This run uses the ASAP7 PDK with modified .lib files. The gates' delay, capacitance and power values were changed, so the results differ from those of the original ASAP7. The other PDK files (.lef, .gds, wire RC) are unchanged.

File: config.mk
export PLATFORM = asap7
export DESIGN_NAME = cb_lane_dispatch
export DESIGN_NICKNAME = d
export VERILOG_FILES = /design/src/rtl/cb_lane_dispatch.sv
export SDC_FILE = /design/constraint.sdc
export NUM_CORES = 1
export LEC_CHECK = 0
export ABC_AREA = 1
export ABC_CLOCK_PERIOD_IN_PS = 356
export BC_NLDM_LIB_FILES = /design/modified/asap7sc7p5t_AO_RVT_FF_nldm_211120.lib /design/modified/asap7sc7p5t_INVBUF_RVT_FF_nldm_220122.lib /design/modified/asap7sc7p5t_OA_RVT_FF_nldm_211120.lib /design/modified/asap7sc7p5t_SIMPLE_RVT_FF_nldm_211120.lib /design/modified/asap7sc7p5t_SEQ_RVT_FF_nldm_220123.lib
export BUFFER_PORTS_ARGS = -buffer_cell BUFx2_ASAP7_75t_R
export CAP_MARGIN = 0
export CORE_ASPECT_RATIO = 0.5
export CORE_MARGIN = 1.2
export CORE_UTILIZATION = 56
export CORNER = BC
export CTS_BUF_LIST = BUFx16f_ASAP7_75t_R
export CTS_CLUSTER_DIAMETER = 25
export DETAILED_ROUTE_END_ITERATION = 8
export PLACE_DENSITY = 0.92
export SLEW_MARGIN = 10
export SYNTH_ARGS = -nofsm -noshare
export SYNTH_HDL_FRONTEND = slang
export SYNTH_SLANG_ARGS = --single-unit
File: constraint.sdc
# times in ps, capacitances in fF
create_clock -name clk -period 356 [get_ports clk]
set_clock_uncertainty 15 [all_clocks]
set_input_delay 35.6 -clock clk [delete_from_list [all_inputs] [get_ports clk]]
set_output_delay 35.6 -clock clk [all_outputs]
set_load 1 [all_outputs]
File: src/rtl/cb_lane_dispatch.sv
`default_nettype none
// ============================================================================
// Module   : cb_lane_dispatch
// Purpose  : Grants whole code blocks from segmentation to one of NUM_LANES
//            turbo-encoder lanes, round-robin among lanes with room for a
//            full block. Registered one-cycle byte path.
// Options  : CB_LANE_DISPATCH_STATS_EN adds blk_cnt / err_cnt outputs.
// Revision : 1.0 - initial release
// ============================================================================
module cb_lane_dispatch #(
    parameter int NUM_LANES     = 4,
    parameter int K_PLUS_BYTES  = 768,
    parameter int K_MINUS_BYTES = 760
) (
    input  logic                 clk,
    input  logic                 reset,
    input  logic                 in_valid,
    input  logic                 in_start,
    input  logic                 in_size,
    input  logic [7:0]           in_data,
    output logic                 in_ready,
    input  logic [NUM_LANES-1:0] lane_free,
    output logic [NUM_LANES-1:0] out_lane,
    output logic [7:0]           out_data,
    output logic                 out_start,
    output logic                 out_last,
    output logic                 out_size,
    output logic                 out_abort,
`ifdef CB_LANE_DISPATCH_STATS_EN
    output logic [15:0]          blk_cnt,
    output logic [7:0]           err_cnt,
`endif
    output logic                 err_pulse
);

    localparam int c_PTR_W = $clog2(NUM_LANES);
    localparam int c_CNT_W = $clog2(K_PLUS_BYTES + 1);

    localparam logic [0:0] c_ST_IDLE   = 1'b0;
    localparam logic [0:0] c_ST_STREAM = 1'b1;

    localparam logic [NUM_LANES-1:0] c_LANE_ONE = NUM_LANES'(1);
    localparam logic [c_CNT_W-1:0]   c_CNT_ONE  = c_CNT_W'(1);
    localparam logic [c_CNT_W-1:0]   c_CNT_KP   = c_CNT_W'(K_PLUS_BYTES);
    localparam logic [c_CNT_W-1:0]   c_CNT_KM   = c_CNT_W'(K_MINUS_BYTES);

    logic [0:0]           r_state;
    logic [0:0]           w_state_nxt;
    logic [c_PTR_W-1:0]   r_rr_ptr;
    logic [c_PTR_W-1:0]   r_grant;
    logic [c_CNT_W-1:0]   r_cnt;
    logic                 r_first;
    logic                 r_size;

    logic [NUM_LANES-1:0] r_out_lane;
    logic [7:0]           r_out_data;
    logic                 r_out_start;
    logic                 r_out_last;
    logic                 r_out_abort;
    logic                 r_err_pulse;

    logic [c_PTR_W-1:0]   w_grant;
    logic                 w_any_free;
    logic                 w_grant_go;
    logic                 w_beat;
    logic                 w_abort;
    logic                 w_idle_err;

    // Walk downward so the last hit is the nearest lane above rr_ptr.
    always_comb begin : p_grant_search
        int               w_idx;
        logic [c_PTR_W-1:0] w_sel;
        w_grant    = '0;
        w_any_free = 1'b0;
        w_idx      = 0;
        w_sel      = '0;
        for (int i = NUM_LANES; i >= 1; i--) begin
            w_idx = (int'(r_rr_ptr) + i) % NUM_LANES;
            w_sel = c_PTR_W'(w_idx);
            if (lane_free[w_sel]) begin
                w_grant    = w_sel;
                w_any_free = 1'b1;
            end
        end
    end

    always_comb begin : p_fsm_next
        w_state_nxt = r_state;
        in_ready    = 1'b0;
        w_grant_go  = 1'b0;
        w_beat      = 1'b0;
        w_abort     = 1'b0;
        w_idle_err  = 1'b0;
        case (r_state)
            c_ST_IDLE: begin
                if (in_valid) begin
                    if (!in_start) begin
                        in_ready   = 1'b1;
                        w_idle_err = 1'b1;
                    end else if (w_any_free) begin
                        w_grant_go  = 1'b1;
                        w_state_nxt = c_ST_STREAM;
                    end
                end
            end
            c_ST_STREAM: begin
                in_ready = 1'b1;
                if (in_valid) begin
                    // Start flag must appear exactly on the first beat; otherwise
                    // drop the block and leave the byte for re-arbitration.
                    if (in_start != r_first) begin
                        in_ready    = 1'b0;
                        w_abort     = 1'b1;
                        w_state_nxt = c_ST_IDLE;
                    end else begin
                        w_beat = 1'b1;
                        if (r_cnt == c_CNT_ONE) begin
                            w_state_nxt = c_ST_IDLE;
                        end
                    end
                end
            end
            default: begin
                w_state_nxt = c_ST_IDLE;
            end
        endcase
    end

    always_ff @(posedge clk) begin
        if (!reset) begin
            r_state     <= c_ST_IDLE;
            r_rr_ptr    <= c_PTR_W'(NUM_LANES - 1);
            r_grant     <= '0;
            r_cnt       <= '0;
            r_first     <= 1'b0;
            r_size      <= 1'b0;
            r_out_lane  <= '0;
            r_out_data  <= '0;
            r_out_start <= 1'b0;
            r_out_last  <= 1'b0;
            r_out_abort <= 1'b0;
            r_err_pulse <= 1'b0;
        end else begin
            r_state     <= w_state_nxt;
            r_out_lane  <= '0;
            r_out_start <= 1'b0;
            r_out_last  <= 1'b0;
            r_out_abort <= w_abort;
            r_err_pulse <= w_abort | w_idle_err;
            if (w_grant_go) begin
                r_grant  <= w_grant;
                r_rr_ptr <= w_grant;
                r_size   <= in_size;
                r_cnt    <= in_size ? c_CNT_KP : c_CNT_KM;
                r_first  <= 1'b1;
            end
            if (w_beat) begin
                r_out_lane  <= c_LANE_ONE << r_grant;
                r_out_data  <= in_data;
                r_out_start <= r_first;
                r_out_last  <= (r_cnt == c_CNT_ONE);
                r_cnt       <= r_cnt - c_CNT_ONE;
                r_first     <= 1'b0;
            end
        end
    end

    assign out_lane  = r_out_lane;
    assign out_data  = r_out_data;
    assign out_start = r_out_start;
    assign out_last  = r_out_last;
    assign out_size  = r_size;
    assign out_abort = r_out_abort;
    assign err_pulse = r_err_pulse;

`ifdef CB_LANE_DISPATCH_STATS_EN
    logic [15:0] r_blk_cnt;
    logic [7:0]  r_err_cnt;

    // Counters follow the registered pulses, so they lag the event by a cycle.
    always_ff @(posedge clk) begin
        if (!reset) begin
            r_blk_cnt <= '0;
            r_err_cnt <= '0;
        end else begin
            if (r_out_last) begin
                r_blk_cnt <= r_blk_cnt + 16'd1;
            end
            if (r_err_pulse && (r_err_cnt != 8'hFF)) begin
                r_err_cnt <= r_err_cnt + 8'd1;
            end
        end
    end

    assign blk_cnt = r_blk_cnt;
    assign err_cnt = r_err_cnt;
`else
    // Statistics counters are not built in this configuration.
`endif

endmodule
`default_nettype wire

File: asap7_excerpts/config.mk
# From asap7/config.mk (excerpt)
# The design's config.mk overrides what is set with ?=.
export DONT_USE_CELLS          = *x1p*_ASAP7* *xp*_ASAP7*
export DONT_USE_CELLS          += SDF* ICG*
export PLACE_DENSITY ?= 0.60
export MIN_ROUTING_LAYER       ?= M2
export MIN_CLK_ROUTING_LAYER   ?= M4
export MAX_ROUTING_LAYER       ?= M7
File: asap7_excerpts/tech.lef
# From asap7/lef/asap7_tech_1x_201209.lef (excerpt)
LAYER M2
  TYPE ROUTING ;
  DIRECTION HORIZONTAL ;
  WIDTH 0.018 ;
  PITCH 0.045 0.036 ;
END M2
LAYER M3
  TYPE ROUTING ;
  DIRECTION VERTICAL ;
  PITCH 0.036 ;
  WIDTH 0.018 ;
END M3
LAYER M4
  TYPE ROUTING ;
  DIRECTION HORIZONTAL ;
  PITCH 0.048 ;
  WIDTH 0.024 ;
END M4
LAYER M5
  TYPE ROUTING ;
  DIRECTION VERTICAL ;
  PITCH 0.048 ;
  WIDTH 0.024 ;
END M5
LAYER M6
  TYPE ROUTING ;
  DIRECTION HORIZONTAL ;
  PITCH 0.064 ;
  WIDTH 0.032 ;
END M6
LAYER M7
  TYPE ROUTING ;
  DIRECTION VERTICAL ;
  PITCH 0.064 ;
  WIDTH 0.032 ;
  TYPE ROUTING ;
  DIRECTION VERTICAL ;
END M7
# From asap7/lef/asap7sc7p5t_28_R_1x_220121a.lef (excerpt)
SITE asap7sc7p5t
  CLASS CORE ;
  SIZE 0.054 BY 0.270 ;
END asap7sc7p5t
File: asap7_excerpts/setRC.tcl
# From asap7/setRC.tcl (excerpt)
# kohm/um and fF/um, for estimates until the routed wires are extracted.
set_layer_rc -layer M2 -resistance 4.62311E-02 -capacitance 1.84542E-01
set_layer_rc -layer M3 -resistance 3.63251E-02 -capacitance 1.53955E-01
set_layer_rc -layer M4 -resistance 2.03083E-02 -capacitance 1.89434E-01
set_layer_rc -layer M5 -resistance 1.93005E-02 -capacitance 1.71593E-01
set_layer_rc -layer M6 -resistance 1.18619E-02 -capacitance 1.76146E-01
set_layer_rc -layer M7 -resistance 1.25311E-02 -capacitance 1.47030E-01
set_wire_rc -signal -resistance 3.23151E-02 -capacitance 1.73323E-01
set_wire_rc -clock -resistance 5.13971E-02 -capacitance 1.44549E-01
File: asap7_excerpts/modified/cells.lib
/* modified .lib: these are not the original PDK's values */
/* An excerpt, not the whole library; the values are the modified ones that the flow read. Cells:
   for some kinds of gate, the type with the most instances after synthesis of run 1. Some cells of
   the worst setup path after layout of run 1 are included. Some of that path's arcs have their
   delay table, with only the index points near the path's slews and loads. Of an arc's conditions,
   only those that set its delay on the path are kept. Further tables are examples, with their first
   few index points only. Units and nominal conditions, the same in each file, are given once. Other
   cells, attributes and tables are omitted. */
/* /design/modified/asap7sc7p5t_AO_RVT_FF_nldm_211120.lib (modified) */
library (asap7sc7p5t_AO_RVT_FF_nldm_211120) {
  delay_model : table_lookup;
  capacitive_load_unit (1,ff);
  leakage_power_unit : "1pW";
  time_unit : "1ps";
  voltage_unit : "1V";
  nom_voltage : 0.77;
  lu_table_template (delay_template_7x7_x1) {
    variable_1 : input_net_transition;
    variable_2 : total_output_net_capacitance;
  }
  power_lut_template (power_template_7x7_x1) {
    variable_1 : input_transition_time;
    variable_2 : total_output_net_capacitance;
  }
  cell (AOI21x1_ASAP7_75t_R) {
    area : 0.11664;
    leakage_power () {
      value : 100.991;
    }
    pin (Y) {
      direction : output;
      function : "(!A1 * !B) + (!A2 * !B)";
      timing () {
        related_pin : "A2";
        timing_sense : negative_unate;
        timing_type : combinational;
        cell_rise (delay_template_7x7_x1) {
          index_1 ("10, 20");
          index_2 ("0.72, 1.44, 2.88, 5.76");
          values ( \
            "12.7244, 15.4611, 20.8232, 31.4196", \
            "15.3475, 18.5094, 24.3062, 35.0074" \
          );
        }
      }
      internal_power () {
        related_pin : "B";
        when : "(!A1 * !A2)";
        rise_power (power_template_7x7_x1) {
          index_1 ("5, 10, 20");
          index_2 ("0.36, 0.72, 1.44");
          values ( \
            "0.457968, 0.464711, 0.471718", \
            "0.450261, 0.454002, 0.4606", \
            "0.456246, 0.457584, 0.459986" \
          );
        }
      }
    }
    pin (A1) {
      direction : input;
      capacitance : 1.01663;
      rise_capacitance : 1.00309;
      fall_capacitance : 1.01663;
    }
    pin (A2) {
      direction : input;
      capacitance : 0.893611;
      rise_capacitance : 0.892849;
      fall_capacitance : 0.893611;
    }
    pin (B) {
      direction : input;
      capacitance : 1.01813;
      rise_capacitance : 1.01813;
      fall_capacitance : 1.01609;
    }
  }
}
/* /design/modified/asap7sc7p5t_INVBUF_RVT_FF_nldm_220122.lib (modified) */
library (asap7sc7p5t_INVBUF_RVT_FF_nldm_211120) {
  lu_table_template (delay_template_7x7_x1) {
    variable_1 : input_net_transition;
    variable_2 : total_output_net_capacitance;
  }
  cell (BUFx2_ASAP7_75t_R) {
    area : 0.0729;
    leakage_power () {
      value : 157.431;
    }
    pin (Y) {
      direction : output;
      function : "A";
    }
    pin (A) {
      direction : input;
      capacitance : 0.594353;
      rise_capacitance : 0.594353;
      fall_capacitance : 0.594007;
    }
  }
  cell (BUFx3_ASAP7_75t_R) {
    area : 0.08748;
    pin (Y) {
      direction : output;
      function : "A";
      timing () {
        related_pin : "A";
        timing_sense : positive_unate;
        timing_type : combinational;
        cell_fall (delay_template_7x7_x1) {
          index_1 ("20, 40, 80");
          index_2 ("11.52, 23.04");
          values ( \
            "27.0487, 36.4946", \
            "32.1731, 41.6639", \
            "39.3299, 48.8936" \
          );
        }
      }
    }
    pin (A) {
      direction : input;
      capacitance : 0.714318;
      rise_capacitance : 0.714167;
      fall_capacitance : 0.714318;
    }
  }
  cell (INVx11_ASAP7_75t_R) {
    area : 0.18954;
    pin (Y) {
      direction : output;
      function : "!A";
      timing () {
        related_pin : "A";
        timing_sense : negative_unate;
        timing_type : combinational;
        cell_rise (delay_template_7x7_x1) {
          index_1 ("20, 40, 80");
          index_2 ("5.76, 11.52, 23.04, 46.08");
          values ( \
            "10.7108, 14.0037, 19.121, 27.3396", \
            "13.9532, 18.1798, 25.1044, 35.5089", \
            "18.5496, 24.2081, 33.3708, 47.2242" \
          );
        }
      }
    }
    pin (A) {
      direction : input;
      capacitance : 7.87799;
      rise_capacitance : 7.87799;
      fall_capacitance : 7.86964;
    }
  }
  cell (INVx1_ASAP7_75t_R) {
    area : 0.04374;
    leakage_power () {
      value : 64.2539;
    }
    pin (Y) {
      direction : output;
      function : "!A";
    }
    pin (A) {
      direction : input;
      capacitance : 0.765762;
      rise_capacitance : 0.765719;
      fall_capacitance : 0.765762;
    }
  }
}
/* /design/modified/asap7sc7p5t_OA_RVT_FF_nldm_211120.lib (modified) */
library (asap7sc7p5t_OA_RVT_FF_nldm_211120) {
  lu_table_template (delay_template_7x7_x1) {
    variable_1 : input_net_transition;
    variable_2 : total_output_net_capacitance;
  }
  cell (OA21x2_ASAP7_75t_R) {
    area : 0.10206;
    leakage_power () {
      value : 124.313;
    }
    pin (Y) {
      direction : output;
      function : "(A1 * B) + (A2 * B)";
      timing () {
        related_pin : "B";
        timing_sense : positive_unate;
        timing_type : combinational;
        when : "(A1 * A2)";
        cell_fall (delay_template_7x7_x1) {
          index_1 ("20, 40");
          index_2 ("1.44, 2.88");
          values ( \
            "26.6487, 29.8966", \
            "33.7201, 37.1092" \
          );
        }
      }
    }
    pin (A1) {
      direction : input;
      capacitance : 0.630724;
      rise_capacitance : 0.622322;
      fall_capacitance : 0.630724;
    }
    pin (A2) {
      direction : input;
      capacitance : 0.66146;
      rise_capacitance : 0.66146;
      fall_capacitance : 0.661389;
    }
    pin (B) {
      direction : input;
      capacitance : 0.649047;
      rise_capacitance : 0.649047;
      fall_capacitance : 0.641837;
    }
  }
}
/* /design/modified/asap7sc7p5t_SIMPLE_RVT_FF_nldm_211120.lib (modified) */
library (asap7sc7p5t_SIMPLE_RVT_FF_nldm_250407) {
  lu_table_template (delay_template_7x7) {
    variable_1 : input_net_transition;
    variable_2 : total_output_net_capacitance;
  }
  power_lut_template (power_template_7x7) {
    variable_1 : input_transition_time;
    variable_2 : total_output_net_capacitance;
  }
  cell (AND3x1_ASAP7_75t_R) {
    area : 0.08748;
    cell_leakage_power : 80.6029;
    leakage_power () {
      value : 80.6029;
    }
    pin (Y) {
      direction : output;
      function : "(A * B * C)";
      timing () {
        related_pin : "A";
        timing_sense : positive_unate;
        timing_type : combinational;
        cell_rise (delay_template_7x7) {
          index_1 ("5, 10");
          index_2 ("0.72, 1.44, 2.88");
          values ( \
            "23.5706, 27.4014, 33.9427", \
            "25.4497, 29.2592, 35.7904" \
          );
        }
      }
    }
    pin (A) {
      direction : input;
      capacitance : 0.744787;
      rise_capacitance : 0.743761;
      fall_capacitance : 0.744787;
    }
    pin (B) {
      direction : input;
      capacitance : 0.69819;
      rise_capacitance : 0.69819;
      fall_capacitance : 0.685455;
    }
    pin (C) {
      direction : input;
      capacitance : 0.735775;
      rise_capacitance : 0.735775;
      fall_capacitance : 0.722165;
    }
  }
  cell (NAND2x1_ASAP7_75t_R) {
    area : 0.08748;
    cell_leakage_power : 121.218;
    leakage_power () {
      value : 121.218;
    }
    pin (Y) {
      direction : output;
      function : "(!A) + (!B)";
      internal_power () {
        related_pin : "B";
        rise_power (power_template_7x7) {
          index_1 ("5, 10");
          index_2 ("0.72, 1.44, 2.88");
          values ( \
            "0.388488, 0.424743, 0.457916", \
            "0.354324, 0.385779, 0.422366" \
          );
        }
      }
    }
    pin (A) {
      direction : input;
      capacitance : 1.11135;
      rise_capacitance : 1.11135;
      fall_capacitance : 1.07667;
    }
    pin (B) {
      direction : input;
      capacitance : 1.11297;
      rise_capacitance : 1.11131;
      fall_capacitance : 1.11297;
    }
  }
  cell (NAND2x2_ASAP7_75t_R) {
    area : 0.1458;
    pin (Y) {
      direction : output;
      function : "(!A) + (!B)";
      timing () {
        related_pin : "B";
        timing_sense : negative_unate;
        timing_type : combinational;
        cell_fall (delay_template_7x7) {
          index_1 ("10, 20, 40");
          index_2 ("1.44, 2.88, 5.76");
          values ( \
            "8.23783, 10.6441, 14.5908", \
            "9.96303, 13.1401, 18.1793", \
            "11.9147, 16.1597, 22.8541" \
          );
        }
      }
    }
    pin (A) {
      direction : input;
      capacitance : 2.16206;
      rise_capacitance : 2.16206;
      fall_capacitance : 2.09728;
    }
    pin (B) {
      direction : input;
      capacitance : 2.28841;
      rise_capacitance : 2.28449;
      fall_capacitance : 2.28841;
    }
  }
  cell (NOR2x1_ASAP7_75t_R) {
    area : 0.08748;
    cell_leakage_power : 80.7363;
    leakage_power () {
      value : 80.7363;
    }
    pin (Y) {
      direction : output;
      function : "(!A * !B)";
    }
    pin (A) {
      direction : input;
      capacitance : 1.05676;
      rise_capacitance : 1.02117;
      fall_capacitance : 1.05676;
    }
    pin (B) {
      direction : input;
      capacitance : 1.07106;
      rise_capacitance : 1.07106;
      fall_capacitance : 1.06916;
    }
  }
  cell (NOR2x2_ASAP7_75t_R) {
    area : 0.1458;
    pin (Y) {
      direction : output;
      function : "(!A * !B)";
      timing () {
        related_pin : "A";
        timing_sense : negative_unate;
        timing_type : combinational;
        cell_fall (delay_template_7x7) {
          index_1 ("10, 20, 40");
          index_2 ("1.44, 2.88");
          values ( \
            "12.8389, 15.602", \
            "16.2877, 19.7904", \
            "20.9418, 25.5489" \
          );
        }
      }
    }
    pin (A) {
      direction : input;
      capacitance : 2.04506;
      rise_capacitance : 1.97762;
      fall_capacitance : 2.04506;
    }
    pin (B) {
      direction : input;
      capacitance : 2.15978;
      rise_capacitance : 2.15978;
      fall_capacitance : 2.15569;
    }
  }
  cell (OR5x1_ASAP7_75t_R) {
    area : 0.11664;
    cell_leakage_power : 85.3075;
    leakage_power () {
      value : 85.3075;
    }
    pin (Y) {
      direction : output;
      function : "(A) + (B) + (C) + (D) + (E)";
      timing () {
        related_pin : "A";
        timing_sense : positive_unate;
        timing_type : combinational;
        cell_rise (delay_template_7x7) {
          index_1 ("5, 10, 20");
          index_2 ("0.72, 1.44, 2.88");
          values ( \
            "13.2967, 15.6724, 19.9836", \
            "14.9817, 17.357, 21.6785", \
            "17.7688, 20.1696, 24.5084" \
          );
        }
      }
    }
    pin (A) {
      direction : input;
      capacitance : 0.504933;
      rise_capacitance : 0.504933;
      fall_capacitance : 0.503238;
    }
    pin (B) {
      direction : input;
      capacitance : 0.465005;
      rise_capacitance : 0.454865;
      fall_capacitance : 0.465005;
    }
    pin (C) {
      direction : input;
      capacitance : 0.463222;
      rise_capacitance : 0.452589;
      fall_capacitance : 0.463222;
    }
    pin (D) {
      direction : input;
      capacitance : 0.463583;
      rise_capacitance : 0.452124;
      fall_capacitance : 0.463583;
    }
    pin (E) {
      direction : input;
      capacitance : 0.499868;
      rise_capacitance : 0.487679;
      fall_capacitance : 0.499868;
    }
  }
  cell (XOR2x2_ASAP7_75t_R) {
    area : 0.16038;
    cell_leakage_power : 274.433;
    leakage_power () {
      value : 274.433;
    }
    pin (Y) {
      direction : output;
      function : "(A * !B) + (!A * B)";
      timing () {
        related_pin : "A";
        timing_sense : non_unate;
        timing_type : combinational;
        cell_rise (delay_template_7x7) {
          index_1 ("5, 10");
          index_2 ("1.44, 2.88");
          values ( \
            "38.2576, 42.5393", \
            "40.6877, 44.9763" \
          );
        }
      }
    }
    pin (A) {
      direction : input;
      capacitance : 0.796661;
      rise_capacitance : 0.734975;
      fall_capacitance : 0.796661;
    }
    pin (B) {
      direction : input;
      capacitance : 0.865392;
      rise_capacitance : 0.865392;
      fall_capacitance : 0.86016;
    }
  }
}
/* /design/modified/asap7sc7p5t_SEQ_RVT_FF_nldm_220123.lib (modified) */
library (asap7sc7p5t_SEQ_RVT_FF_nldm_220123) {
  lu_table_template (delay_template_7x7) {
    variable_1 : input_net_transition;
    variable_2 : total_output_net_capacitance;
  }
  power_lut_template (passive_power_template_7x1) {
    variable_1 : input_transition_time;
  }
  cell (DFFHQNx1_ASAP7_75t_R) {
    area : 0.2916;
    leakage_power () {
      value : 248.652;
    }
    pin (QN) {
      direction : output;
      function : "IQN";
      timing () {
        related_pin : "CLK";
        timing_sense : non_unate;
        timing_type : rising_edge;
        cell_fall (delay_template_7x7) {
          index_1 ("5, 10, 20");
          index_2 ("0.72, 1.44");
          values ( \
            "49.9425, 55.473", \
            "52.3063, 57.8415", \
            "56.5145, 62.0513" \
          );
        }
      }
    }
    pin (CLK) {
      direction : input;
      capacitance : 0.563771;
      rise_capacitance : 0.558845;
      fall_capacitance : 0.563771;
      internal_power () {
        when : "(!D * !QN)";
        fall_power (passive_power_template_7x1) {
          index_1 ("5, 10");
          values ( \
            "0.919722, 0.912298" \
          );
        }
      }
    }
    pin (D) {
      direction : input;
      capacitance : 0.671058;
      rise_capacitance : 0.671058;
      fall_capacitance : 0.668796;
    }
    ff (IQN,IQNN) {
      clocked_on : "CLK";
      next_state : "!D";
    }
  }
}
The following results are with the modified .lib, not the original.
**Use of the excerpt's cells after synthesis of run 1**

Cells by type:

| library cell | number | total area (sq um) |
|---|---|---|
| INVx1 | 41 | 1.793 |
| DFFHQNx1 | 33 | 9.623 |
| NAND2x1 | 31 | 2.712 |
| AOI21x1 | 22 | 2.566 |
| NAND2x2 | 10 | 1.458 |
| OA21x2 | 6 | 0.612 |
| NOR2x1 | 6 | 0.525 |
| NOR2x2 | 5 | 0.729 |
| AND3x1 | 5 | 0.437 |
| OR5x1 | 3 | 0.350 |
| XOR2x2 | 2 | 0.321 |
| BUFx2 | 2 | 0.146 |
| INVx11 | 1 | 0.190 |
| BUFx3 | 1 | 0.087 |
| other types (21) | 38 | 4.782 |
| all cells | 206 | 26.331 |

**Slew, load and delay along the final worst setup path of run 1**

Loads are pin plus wire capacitance. Wire resistance can move a delay away from a plain table lookup.

- Kind: register to register
- Launch clock arrival: 32.7 ps

Arcs:

| library cell | timing arc | edge in and out | wire delay to the input (ps) | slew at the input (ps) | output load (fF) | arc delay (ps) |
|---|---|---|---|---|---|---|
| DFFHQNx1 | CLK to QN | rise to fall | 0.0 | 8.9 | 0.78 | 52.2 |
| BUFx3 | A to Y | fall to fall | 0.1 | 20.1 | 15.45 | 28.6 |
| INVx11 | A to Y | fall to rise | 3.1 | 33.8 | 11.94 | 16.9 |
| NAND2x2 | B to Y | rise to fall | 0.5 | 21.0 | 3.65 | 14.5 |
| NAND2x2 | B to Y | fall to rise | 0.5 | 19.5 | 3.59 | 17.9 |
| NOR2x2 | A to Y | rise to fall | 0.5 | 26.9 | 1.48 | 18.0 |
| AOI21x1 | A2 to Y | fall to rise | 0.2 | 18.7 | 3.10 | 24.6 |
| BUFx3 | A to Y | rise to rise | 0.2 | 35.1 | 13.58 | 30.9 |
| NAND2x2 | B to Y | rise to fall | 1.8 | 33.6 | 5.29 | 20.1 |
| OA21x2 | B to Y | fall to fall | 0.6 | 27.7 | 1.07 | 28.5 |
| AOI21x1 | A2 to Y | fall to rise | 0.1 | 12.2 | 0.78 | 13.5 |

- Arrival time: 306.0 ps
- Required time: 354.2 ps
- Setup slack: 48.2 ps

The following results are with the modified .lib, not the original.
==> flow_summary.json, run 1 <==
{
  "yosys.cell_count.top_type": "INVx1",
  "placementRows": 17,
  "critPathTopFamily": "buffers and inverters",
  "dpl_worst_slack_ps": 56.8,
  "fin_crit_ps": 308,
  "critPathKind": "flip-flop to flip-flop",
  "yosysUniqueCellTypes": 35,
  "die_height_um": 7.25,
  "synthTopCellsByCount": "41 x INVx1, 33 x DFFHQNx1, 31 x NAND2x1",
  "via_count": 1817,
  "cts_inserted_buffers": 5,
  "hold_class": "primary input to flip-flop",
  "syn_to_final_growth_pct": 18.5,
  "cp-start-kind": "flip-flop",
  "diodes": 0,
  "top_cells_by_area_in_the_synthesized_netlist": "DFFHQNx1 37%, NAND2x1 10%, AOI21x1 9.7%, INVx1 6.8%, NAND2x2 5.5%",
  "syn-instance-count": 206,
  "final_core_utilization_pct": 70.7,
  "total_leakage_power_uw": 0.0340,
  "rr_worst_depth": 10,
  "postSynthNetCount": 223,
  "clock_latency_ps": 33,
  "post-cts-setup-buffers": 0,
  "cp_data_required_time_ps": 354,
  "report.final.setup_viol": 0,
  "tightest_slew_ps": 76.4,
  "synthDominantCellAreaShare_pct": 36.5,
  "gpl.final_weighted_congestion": 0.514,
  "fmax_mhz": 3250,
  "synth_seq_area_share_pct": 36.5,
  "drive_above_1_share_pct": 34.1,
  "grt_start_max_net_pins": 16,
  "cts_hold_buffers": 0,
  "drc_violations": 0,
  "grt_use_total_pct": 6.83,
  "post-synth-top-area-cell": "DFFHQNx1",
  "fp.dieArea_um2": 87.7,
  "biggest_fanout_along_the_worst_timing_path": 10,
  "synth.yosys.warnings": 1,
  "min_path_cells": 2,
  "placement.io_buffers": 34,
  "layout_setup_ws_ps": 48.2,
  "critical_path_buf_inv_count": 3,
  "regToRegSetupSlack_ps": 48,
  "floorplan.initialDensity_pct": 59.7,
  "initial_drc_count": 36,
  "async_set_or_reset_register_ratio_after_synthesis_pct": 0,
  "run_status": "finished, final reports clean",
  "layout.cell_area.non_filler_um2": 31.2,
  "top_ports": 35,
  "crit_slowest_cell": "DFFHQNx1",
  "routed_wirelength_um": 456,
  "seqCellArea_um2": 9.62,
  "wire_length_of_the_first_global_routing_pass_um": 766,
  "final-hold-violation-count": 0,
  "first_global_vias": 1680,
  "rr_endpoint": "r_cnt[3]$_SDFFE_PN0P_",
  "synthesis.area_um2": 26.3,
  "grt-ovfl-total": 0,
  "totalNegativeSetupSlack_ps": 0,
  "clk_pin_slew_ps": 9,
  "ir_drop_mv": 7.67,
  "max-clock-path-buffers": 2,
  "fin_hold_ws_ps": 1.07,
  "hold-path-endpoint": "out_data[3]$_SDFFE_PN0P_",
  "period_share_pct": 86.5,
  "critical_path.max_stage_delay_ps": 52,
  "detail-route-antenna-nets": 0,
  "timing.final.max_slew_violations": 0,
  "post_cts_resize_count": 0,
  "pwr_density_cell_nw_per_um2": 17000,
  "synth_ff_type": "DFFHQNx1",
  "clockRootBuffer": "BUFx16f",
  "detailed_place.area_um2": 29.4,
  "dpl.hpwl_um": 358,
  "maxCapViolations": 0,
  "ffs_latches_synth": 33,
  "post_drt_wl_per_cell_um": 1.63,
  "unrepaired_setup_endpoints_after_global_routing": "false",
  "worst_min_delay_path_startpoint": "in_data[3]",
  "die-width_um": 12.1,
  "cpMostUsedCell": "NAND2x2",
  "post_drt_via_cell_ratio": 6.49,
  "worst_r2r_startpoint": "r_rr_ptr[0]$_SDFFE_PN1P_",
  "placeableCoreArea_um2": 44.1,
  "cts_max_level": 2,
  "drtPass1Iterations": 2,
  "critPathCaptureType": "flip-flop",
  "max_slew_margin_pct": 76.1,
  "clock_sink_count": 33,
  "final_nets": 262,
  "worst-endpoint-arrival_ps": 306,
  "postSynthAreaPerCell_um2": 0.128,
  "path_cells": "BUFx3, INVx11, NAND2x2, NAND2x2, NOR2x2, AOI21x1, BUFx3, NAND2x2, OA21x2, AOI21x1",
  "nFillCells": 196,
  "multiInputGateArea_um2": 13.9,
  "cts_tree": "done"
}
[cells by family (layout without fill, tap and decap cells)]
| group | after synthesis | in the layout | synth area share, % |
|---|---|---|---|
| buf+inv | 49 | 89 | 10.6 |
| compound gates | 47 | 47 | 21.2 |
| flops | 33 | 33 | 36.5 |
| simple gates | 73 | 73 | 29.2 |
| xor+xnor | 4 | 4 | 2.49 |
[how the worst max path moves through the flow]
stage | from | end | slack, ps | cells after the start
after floorplan | r_rr_ptr[0]$_SDFFE_PN1P_ | r_cnt[8]$_SDFFE_PN0P_ | 76 | 10
after global placement | r_rr_ptr[0]$_SDFFE_PN1P_ | r_cnt[3]$_SDFFE_PN0P_ | 63 | 10
after detailed placement | r_rr_ptr[0]$_SDFFE_PN1P_ | r_cnt[3]$_SDFFE_PN0P_ | 57 | 10
after CTS | r_rr_ptr[0]$_SDFFE_PN1P_ | r_cnt[3]$_SDFFE_PN0P_ | 52 | 10
after global routing | r_rr_ptr[0]$_SDFFE_PN1P_ | r_cnt[5]$_SDFFE_PN0P_ | 38 | 10
final | r_rr_ptr[0]$_SDFFE_PN1P_ | r_cnt[3]$_SDFFE_PN0P_ | 48 | 10
[flip-flops by register name (all words and copies together), names as in the netlist]
register	flops
out_data	8
out_start	1
r_cnt	10
r_rr_ptr	2
r_first	1
r_grant	2
err_pulse	1
out_size	1
out_lane	4
out_abort	1
r_state	1
out_last	1
[where the power goes]
| group | internal, uW | switching (uW) | leakage, uW | total, uW |
|---|---|---|---|---|
| combinational | 44.4 | 51.1 | 0.0220 | 95.5 |
| sequential | 190 | 3.98 | 0.00883 | 194 |
| clock | 174 | 65.8 | 0.00314 | 240 |
[layout by cell type (no fill, tap or decap), types with 2 or more instances in the layout]
cell	synthesis	final
AND3x1	5	5
AO21x1	4	4
AO22x2	8	8
AOI21x1	22	22
BUFx16f	0	5
BUFx2	2	34
BUFx3	1	3
DFFHQNx1	33	33
INVx1	41	42
INVx3	1	2
NAND2x1	31	31
NAND2x2	10	10
NAND3x1	2	2
NOR2x1	6	6
NOR2x2	5	5
OA21x2	6	6
OAI21x1	3	3
OR2x2	2	2
OR3x1	2	2
OR4x1	3	3
OR5x1	3	3
XOR2x2	2	2
[layout make-up]
class	instances	area share [%]
tap	34	3.18
inverter	44	6.87
clock inverter	3	0.561
multi-input combinational	124	44.6
clock buffer	5	5.14
sequential	33	30.8
timing repair buffer	37	8.79
[worst reg2reg max path, stage delays in order (launching register included)]
cell and delay [ps]:
DFFHQNx1 52, BUFx3 29, INVx11 20, NAND2x2 15
NAND2x2 18, NOR2x2 18, AOI21x1 25, BUFx3 31
NAND2x2 22, OA21x2 29, AOI21x1 14
[routing by layer]
layer / GRT usage [%] / routed length, um
M2: 14.4 / 183
M3: 13.2 / 205
M4: 2.90 / 46
M5: 3.07 / 20
M6: 0 / 0
M7: 0 / 0
[through the flow]
stage / instances / power (uW)
after CTS: 280 / 529
after detailed placement: 272 / 293
after floorplan: 206 / 280
after global routing: 280 / 539
final: 280 / 529
after global placement: 272 / 291
Note: power is estimated with default switching activity, not from simulation.
==> run 2: changes to the inputs <==
--- a/config.mk
+++ b/config.mk
@@ -9,7 +9,6 @@
 export ABC_CLOCK_PERIOD_IN_PS = 356
 export BC_NLDM_LIB_FILES = /design/modified/asap7sc7p5t_AO_RVT_FF_nldm_211120.lib /design/modified/asap7sc7p5t_INVBUF_RVT_FF_nldm_220122.lib /design/modified/asap7sc7p5t_OA_RVT_FF_nldm_211120.lib /design/modified/asap7sc7p5t_SIMPLE_RVT_FF_nldm_211120.lib /design/modified/asap7sc7p5t_SEQ_RVT_FF_nldm_220123.lib
 export BUFFER_PORTS_ARGS = -buffer_cell BUFx2_ASAP7_75t_R
-export CAP_MARGIN = 0
 export CORE_ASPECT_RATIO = 0.5
 export CORE_MARGIN = 1.2
 export CORE_UTILIZATION = 56
==> constraint.sdc (replaced) <==
# times in ps, capacitances in fF
create_clock -name clk -period 356 [get_ports clk]
set_clock_uncertainty 15 [all_clocks]
set_input_delay 53.4 -clock clk [delete_from_list [all_inputs] [get_ports clk]]
set_output_delay 53.4 -clock clk [all_outputs]
set_load 1 [all_outputs]
The following results are with the modified .lib, not the original.
==> run 2 against run 1 <==
  * Via count shrank 2.6%
  * Cell area about the same
  * Combinational power decreased by 0.6%
  * Critical path depth unchanged
  * Worst hold slack improved by 18 ps
  * Global-route usage down 0.22 points
  * Critical path type unchanged
  * Largest cell class unchanged
  * Largest power group unchanged
==> flow_summary.json, run 2 (synthesis results as in run 1) <==
{
  "fmax_mhz": 3270,
  "routed_wirelength_um": 435,
  "cts_tree": "done",
  "first_global_vias": 1698,
  "cpMostUsedCell": "NAND2x2",
  "max_slew_margin_pct": 76.4,
  "tightest_slew_ps": 75.5,
  "clockRootBuffer": "BUFx16f",
  "period_share_pct": 85.9,
  "cts_max_level": 2,
  "crit_slowest_cell": "DFFHQNx1",
  "report.final.setup_viol": 0,
  "post_drt_via_cell_ratio": 6.32,
  "gpl.final_weighted_congestion": 0.508,
  "grt_start_max_net_pins": 16,
  "critPathKind": "flip-flop to flip-flop",
  "critical_path.max_stage_delay_ps": 52,
  "clk_pin_slew_ps": 9,
  "dr_wl_m4_um": 49,
  "die_height_um": 7.25,
  "post_cts_resize_count": 0,
  "wl_m2_um": 181,
  "m3WireLength_um": 186,
  "cp_data_required_time_ps": 353,
  "detail-route-antenna-nets": 0,
  "worst_min_delay_path_startpoint": "in_data[7]",
  "nFillCells": 201,
  "final_nets": 262,
  "grt_use_total_pct": 6.61,
  "post_drt_wl_per_cell_um": 1.55,
  "placeableCoreArea_um2": 44.1,
  "hold_class": "primary input to flip-flop",
  "maxCapViolations": 0,
  "multiInputGateArea_um2": 13.9,
  "top_register": "r_cnt",
  "seqCellArea_um2": 9.62,
  "timing.final.max_slew_violations": 0,
  "biggest_fanout_along_the_worst_timing_path": 10,
  "initial_drc_count": 24,
  "totalNegativeSetupSlack_ps": 0,
  "drtPass1Iterations": 2,
  "drive_above_1_share_pct": 34.1,
  "fp.dieArea_um2": 87.7,
  "diodes": 0,
  "critPathCaptureType": "flip-flop",
  "unrepaired_setup_endpoints_after_global_routing": "false",
  "ir_drop_mv": 7.06,
  "grt-ovfl-total": 0,
  "cts_inserted_buffers": 5,
  "final-hold-violation-count": 0,
  "crit_path_start": "r_rr_ptr[0]$_SDFFE_PN1P_",
  "worst-endpoint-arrival_ps": 303,
  "syn_to_final_growth_pct": 18.4,
  "floorplan.initialDensity_pct": 59.7,
  "total_power_uw": 525,
  "regToRegSetupSlack_ps": 50,
  "mostFrequentLayoutCell": "INVx1",
  "fin_crit_ps": 306,
  "placement.io_buffers": 34,
  "path_cells": "BUFx3, INVx11, NAND2x2, NAND2x2, NOR2x2, AOI21x1, BUFx3, NAND2x2, OA21x2, AOI21x1",
  "via_count": 1769,
  "worst_r2r_startpoint": "r_rr_ptr[0]$_SDFFE_PN1P_",
  "largest_register_ff_count": 10,
  "max-clock-path-buffers": 2,
  "top_ports": 35,
  "run_status": "finished, final reports clean",
  "placementRows": 17,
  "post-cts-setup-buffers": 0,
  "critical_path_buf_inv_count": 3,
  "cp-start-kind": "flip-flop",
  "drc_violations": 0,
  "dpl.hpwl_um": 336,
  "pwr_density_cell_nw_per_um2": 16800,
  "die-width_um": 12.1,
  "wire_length_of_the_first_global_routing_pass_um": 751,
  "total_leakage_power_uw": 0.0339,
  "critPathTopFamily": "buffers and inverters",
  "clock_latency_ps": 32,
  "clock_sink_count": 33,
  "cts_hold_buffers": 0,
  "commonest_cells_after_routing_fill_and_taps_aside": "42 x INVx1, 34 x BUFx2, 33 x DFFHQNx1"
}
-- run 2: cell count changes in the layout (fill, tap and decap cells not counted) --
cell   before  now
INVx2       1    2
INVx3       2    1
-- run 2: final timing paths --
kind | end | cells past startpoint
worst max register to register | r_cnt[3]$_SDFFE_PN0P_ | 10
worst max-delay path | r_cnt[3]$_SDFFE_PN0P_ | 10
worst min register to register | out_lane[1]$_SDFF_PP0_ | 1
worst min-delay path | out_data[7]$_SDFFE_PN0P_ | 2
-- run 2: stage by stage --
stage | area, um2 | worst slack, ps | hold WS, ps | utilization (%) | cells
after floorplan | 26.3 | 75.8 | 38.3 | - | 206
after global placement | 29.4 | 63.1 | 52.0 | 66.7 | 272
after detailed placement | 29.4 | 57.8 | 52.8 | 66.7 | 272
after CTS | 31.2 | 53.8 | 19.4 | 70.7 | 280
after global routing | 31.2 | 38.9 | 18.4 | 70.7 | 280
final | 31.2 | 50.3 | 19.3 | 70.7 | 280
-- run 2: cell type report --
cell class,count,share of cell area (%)
Clock buffer,5,5.14
Clock inverter,3,0.514
Tap cell,34,3.18
Sequential cell,33,30.9
Timing Repair Buffer,37,8.79
Multi-Input combinational cell,124,44.6
Inverter,44,6.87
-- run 2: report_power, final --
part           internal, uW  switching, uW  total [uW]
Sequential              190           3.91         194
Combinational          44.3           50.6        94.9
Clock                   173           63.4         236
-- run 2: layer usage --
layer	vias to the layer above	track usage (%)	share of wire, %
M1	731	-	-
M2	912	15.3	42
M3	110	12.2	43
M4	16	2.23	11
M5	0	2.66	4.1
M6	0	0	0
M7	-	0	0
==> run 3: changes to the inputs <==
--- a/config.mk
+++ b/config.mk
@@ -5,18 +5,17 @@
 export SDC_FILE = /design/constraint.sdc
 export NUM_CORES = 1
 export LEC_CHECK = 0
-export ABC_AREA = 1
+export ABC_AREA = 0
 export ABC_CLOCK_PERIOD_IN_PS = 356
 export BC_NLDM_LIB_FILES = /design/modified/asap7sc7p5t_AO_RVT_FF_nldm_211120.lib /design/modified/asap7sc7p5t_INVBUF_RVT_FF_nldm_220122.lib /design/modified/asap7sc7p5t_OA_RVT_FF_nldm_211120.lib /design/modified/asap7sc7p5t_SIMPLE_RVT_FF_nldm_211120.lib /design/modified/asap7sc7p5t_SEQ_RVT_FF_nldm_220123.lib
 export BUFFER_PORTS_ARGS = -buffer_cell BUFx2_ASAP7_75t_R
 export CORE_ASPECT_RATIO = 0.5
-export CORE_MARGIN = 1.2
-export CORE_UTILIZATION = 56
+export CORE_UTILIZATION = 55
 export CORNER = BC
 export CTS_BUF_LIST = BUFx16f_ASAP7_75t_R
 export CTS_CLUSTER_DIAMETER = 25
 export DETAILED_ROUTE_END_ITERATION = 8
-export PLACE_DENSITY = 0.92
+export PLACE_DENSITY = 0.91
 export SLEW_MARGIN = 10
 export SYNTH_ARGS = -nofsm -noshare
 export SYNTH_HDL_FRONTEND = slang
==> constraint.sdc (replaced) <==
# times in ps, capacitances in fF
create_clock -name clk -period 356 [get_ports clk]
set_clock_uncertainty 15 [all_clocks]
set_input_delay 53.4 -clock clk [delete_from_list [all_inputs] [get_ports clk]]
set_output_delay 53.4 -clock clk [all_outputs]
set_load 5 [all_outputs]
The following results are with the modified .lib, not the original.
==> run 3 against run 2 <==
  * Final cell count fell by 12%
  * Critical path depth fell by 6
  * Clock power rose by 3%
  * Cell area fell by 9.7%
  * Combinational power fell by 30%
  * Global-route usage rose by 1.2 points
  * Sequential power barely moved
  * Critical path type is now flip-flop to output pin
  * Critical endpoint is now in_ready
  * Largest cell class unchanged
==> flow_summary.json, run 3 <==
{
  "run_status": "finished, final reports clean",
  "synthesis.area_um2": 23.6,
  "synth_seq_area_share_pct": 40.8,
  "post_cts_resize_count": 0,
  "worst-endpoint-arrival_ps": 235,
  "yosysUniqueCellTypes": 35,
  "worst_min_delay_path_startpoint": "in_valid",
  "post-cts-setup-buffers": 0,
  "biggest_fanout_along_the_worst_timing_path": 7,
  "clock_latency_ps": 32,
  "gpl.final_weighted_congestion": 0.541,
  "cts_max_level": 2,
  "grt_use_total_pct": 7.78,
  "floorplan.initialDensity_pct": 59.4,
  "detailed_place.area_um2": 26.4,
  "drive_above_1_share_pct": 41.4,
  "initial_drc_count": 36,
  "hold-path-endpoint": "err_pulse$_SDFF_PN0_",
  "largest_register_ff_count": 10,
  "clock_sink_count": 33,
  "routed_wirelength_um": 441,
  "detail-route-antenna-nets": 0,
  "total_leakage_power_uw": 0.0289,
  "seq_power_share_pct": 38.9,
  "synth.yosys.warnings": 1,
  "syn_to_final_growth_pct": 19.5,
  "cts_hold_buffers": 0,
  "final_nets": 231,
  "wire_length_of_the_first_global_routing_pass_um": 728,
  "via_count": 1742,
  "sw_frac_of_total_pct": 20.7,
  "layout.cell_area.non_filler_um2": 28.2,
  "critical_path.max_stage_delay_ps": 79,
  "power_switching_uw": 104,
  "die-width_um": 11.3,
  "cellInternalPower_uw": 400,
  "worst_r2r_startpoint": "r_state$_SDFF_PN0_",
  "ffs_latches_synth": 33,
  "postSynthAreaPerCell_um2": 0.131,
  "fmax_mhz": 3300,
  "tightest_slew_ps": 87.0,
  "critPathKind": "flip-flop to output pin",
  "grt-ovfl-total": 0,
  "dpl.hpwl_um": 322,
  "period_share_pct": 85.1,
  "nFillCells": 174,
  "post_drt_via_cell_ratio": 7.05,
  "post-synth-top-area-cell": "DFFHQNx1",
  "total_power_uw": 504,
  "synthDominantCellAreaShare_pct": 40.8,
  "regToRegSetupSlack_ps": 68,
  "top_cells_by_area_in_the_synthesized_netlist": "DFFHQNx1 41%, OA211x2 6.9%, INVx1 6.1%, OR2x4 4.0%, AOI211x1 3.7%",
  "crit_slowest_cell": "DFFHQNx1",
  "hold_class": "primary input to flip-flop",
  "p_comb_share_pct": 13.2,
  "drc_violations": 0,
  "layout_setup_ws_ps": 53.1,
  "ir_drop_mv": 5.52,
  "rr_worst_depth": 4,
  "final-hold-violation-count": 0,
  "async_set_or_reset_register_ratio_after_synthesis_pct": 0,
  "commonest_cells_after_routing_fill_and_taps_aside": "34 x INVx1, 34 x BUFx2, 33 x DFFHQNx1",
  "placementRows": 16,
  "cp_data_required_time_ps": 288,
  "max_slew_margin_pct": 72.8,
  "postSynthNetCount": 197,
  "critical_path_buf_inv_count": 2,
  "drtPass1Iterations": 4,
  "placement.io_buffers": 34,
  "placeableCoreArea_um2": 39.7,
  "synth_ff_type": "DFFHQNx1",
  "share_clk_of_total_power_pct": 47.9,
  "unrepaired_setup_endpoints_after_global_routing": "false",
  "fin_crit_ps": 303,
  "clockRootBuffer": "BUFx16f",
  "min_path_cells": 2,
  "top_register": "r_cnt",
  "report.final.setup_viol": 0,
  "max-clock-path-buffers": 2,
  "synthTopCellsByCount": "33 x DFFHQNx1, 33 x INVx1, 14 x OA211x2",
  "diodes": 0,
  "dpl_worst_slack_ps": 72.1,
  "maxCapViolations": 0,
  "path_cells": "INVx1, AO21x1, AO22x1, BUFx2",
  "critPathCaptureType": "output pin",
  "top_ports": 35,
  "die_height_um": 6.63,
  "pwr_density_cell_nw_per_um2": 17900,
  "cp-start-kind": "flip-flop",
  "cts_inserted_buffers": 5,
  "syn-instance-count": 180,
  "cts_tree": "done",
  "post_drt_wl_per_cell_um": 1.79,
  "fp.dieArea_um2": 74.6,
  "timing.final.max_slew_violations": 0,
  "critPathTopFamily": "flip-flops",
  "rr_endpoint": "out_lane[0]$_SDFF_PP0_",
  "clk_pin_slew_ps": 8,
  "first_global_vias": 1606,
  "totalNegativeSetupSlack_ps": 0,
  "grt_start_max_net_pins": 28
}
run 3: final cells by class:
class                   count  area (um2)  share of cell area, %
flip-flops and latches     33        9.62                   34.2
well taps                  32       0.933                   3.31
multi-input cells         106        11.8                   41.9
inverters                  33        1.44                   5.13
clock inverters             3       0.175                  0.621
clock buffers               5        1.60                   5.70
repair buffers             35        2.57                   9.11
run 3: logic make-up after synthesis:
logic type | count (synthesis) | share of synthesized area, %
AND/OR/NAND/NOR | 53 | 22.9
AO/OA/AOI/OAI | 51 | 25.7
buffers and inverters | 41 | 9.03
flip-flops | 33 | 40.8
XOR/XNOR | 2 | 1.49
run 3: layer usage:
| metal | wire (um) | track usage (%) |
|---|---|---|
| M7 | 0 | 0 |
| M6 | 0 | 0 |
| M5 | 22 | 3.78 |
| M4 | 59 | 3.12 |
| M3 | 194 | 14.7 |
| M2 | 164 | 16.7 |
run 3: worst reg2reg max path, stage by stage, from the launching register on:
cell and delay [ps]:
DFFHQNx1 77, INVx1 43, AND3x1 64, BUFx3 32, AND4x1 38
run 3: worst max-delay path by stage:
stage	slack, ps	from	end	cells after the start
finish	53	r_state$_SDFF_PN0_	in_ready	4
global route	46	r_state$_SDFF_PN0_	in_ready	4
CTS	54	r_state$_SDFF_PN0_	in_ready	4
detailed placement	72	r_state$_SDFF_PN0_	r_cnt[9]$_SDFFE_PN0P_	4
global placement	79	r_state$_SDFF_PN0_	r_cnt[9]$_SDFFE_PN0P_	4
floorplan	91	r_first$_SDFFE_PP0P_	r_cnt[9]$_SDFFE_PN0P_	5
run 3: power groups by stage:
stage	clock network, uW	logic, uW	registers [uW]
3_3_place_gp	0	65.1	200
6_report	242	66.4	196
2_1_floorplan	0	54.6	199
4_1_cts	241	66.2	196
5_1_grt	247	68.7	196
3_5_place_dp	0	65.8	200
run 3: through the flow:
step / util (%) / cells / hold WS [ps]
CTS: 71.0 / 247 / 29.7
floorplan: - / 180 / 47.2
global route: 71.0 / 247 / 30.4
global placement: 66.5 / 239 / 49.4
detailed placement: 66.5 / 239 / 50.0
finish: 71.0 / 247 / 30.9
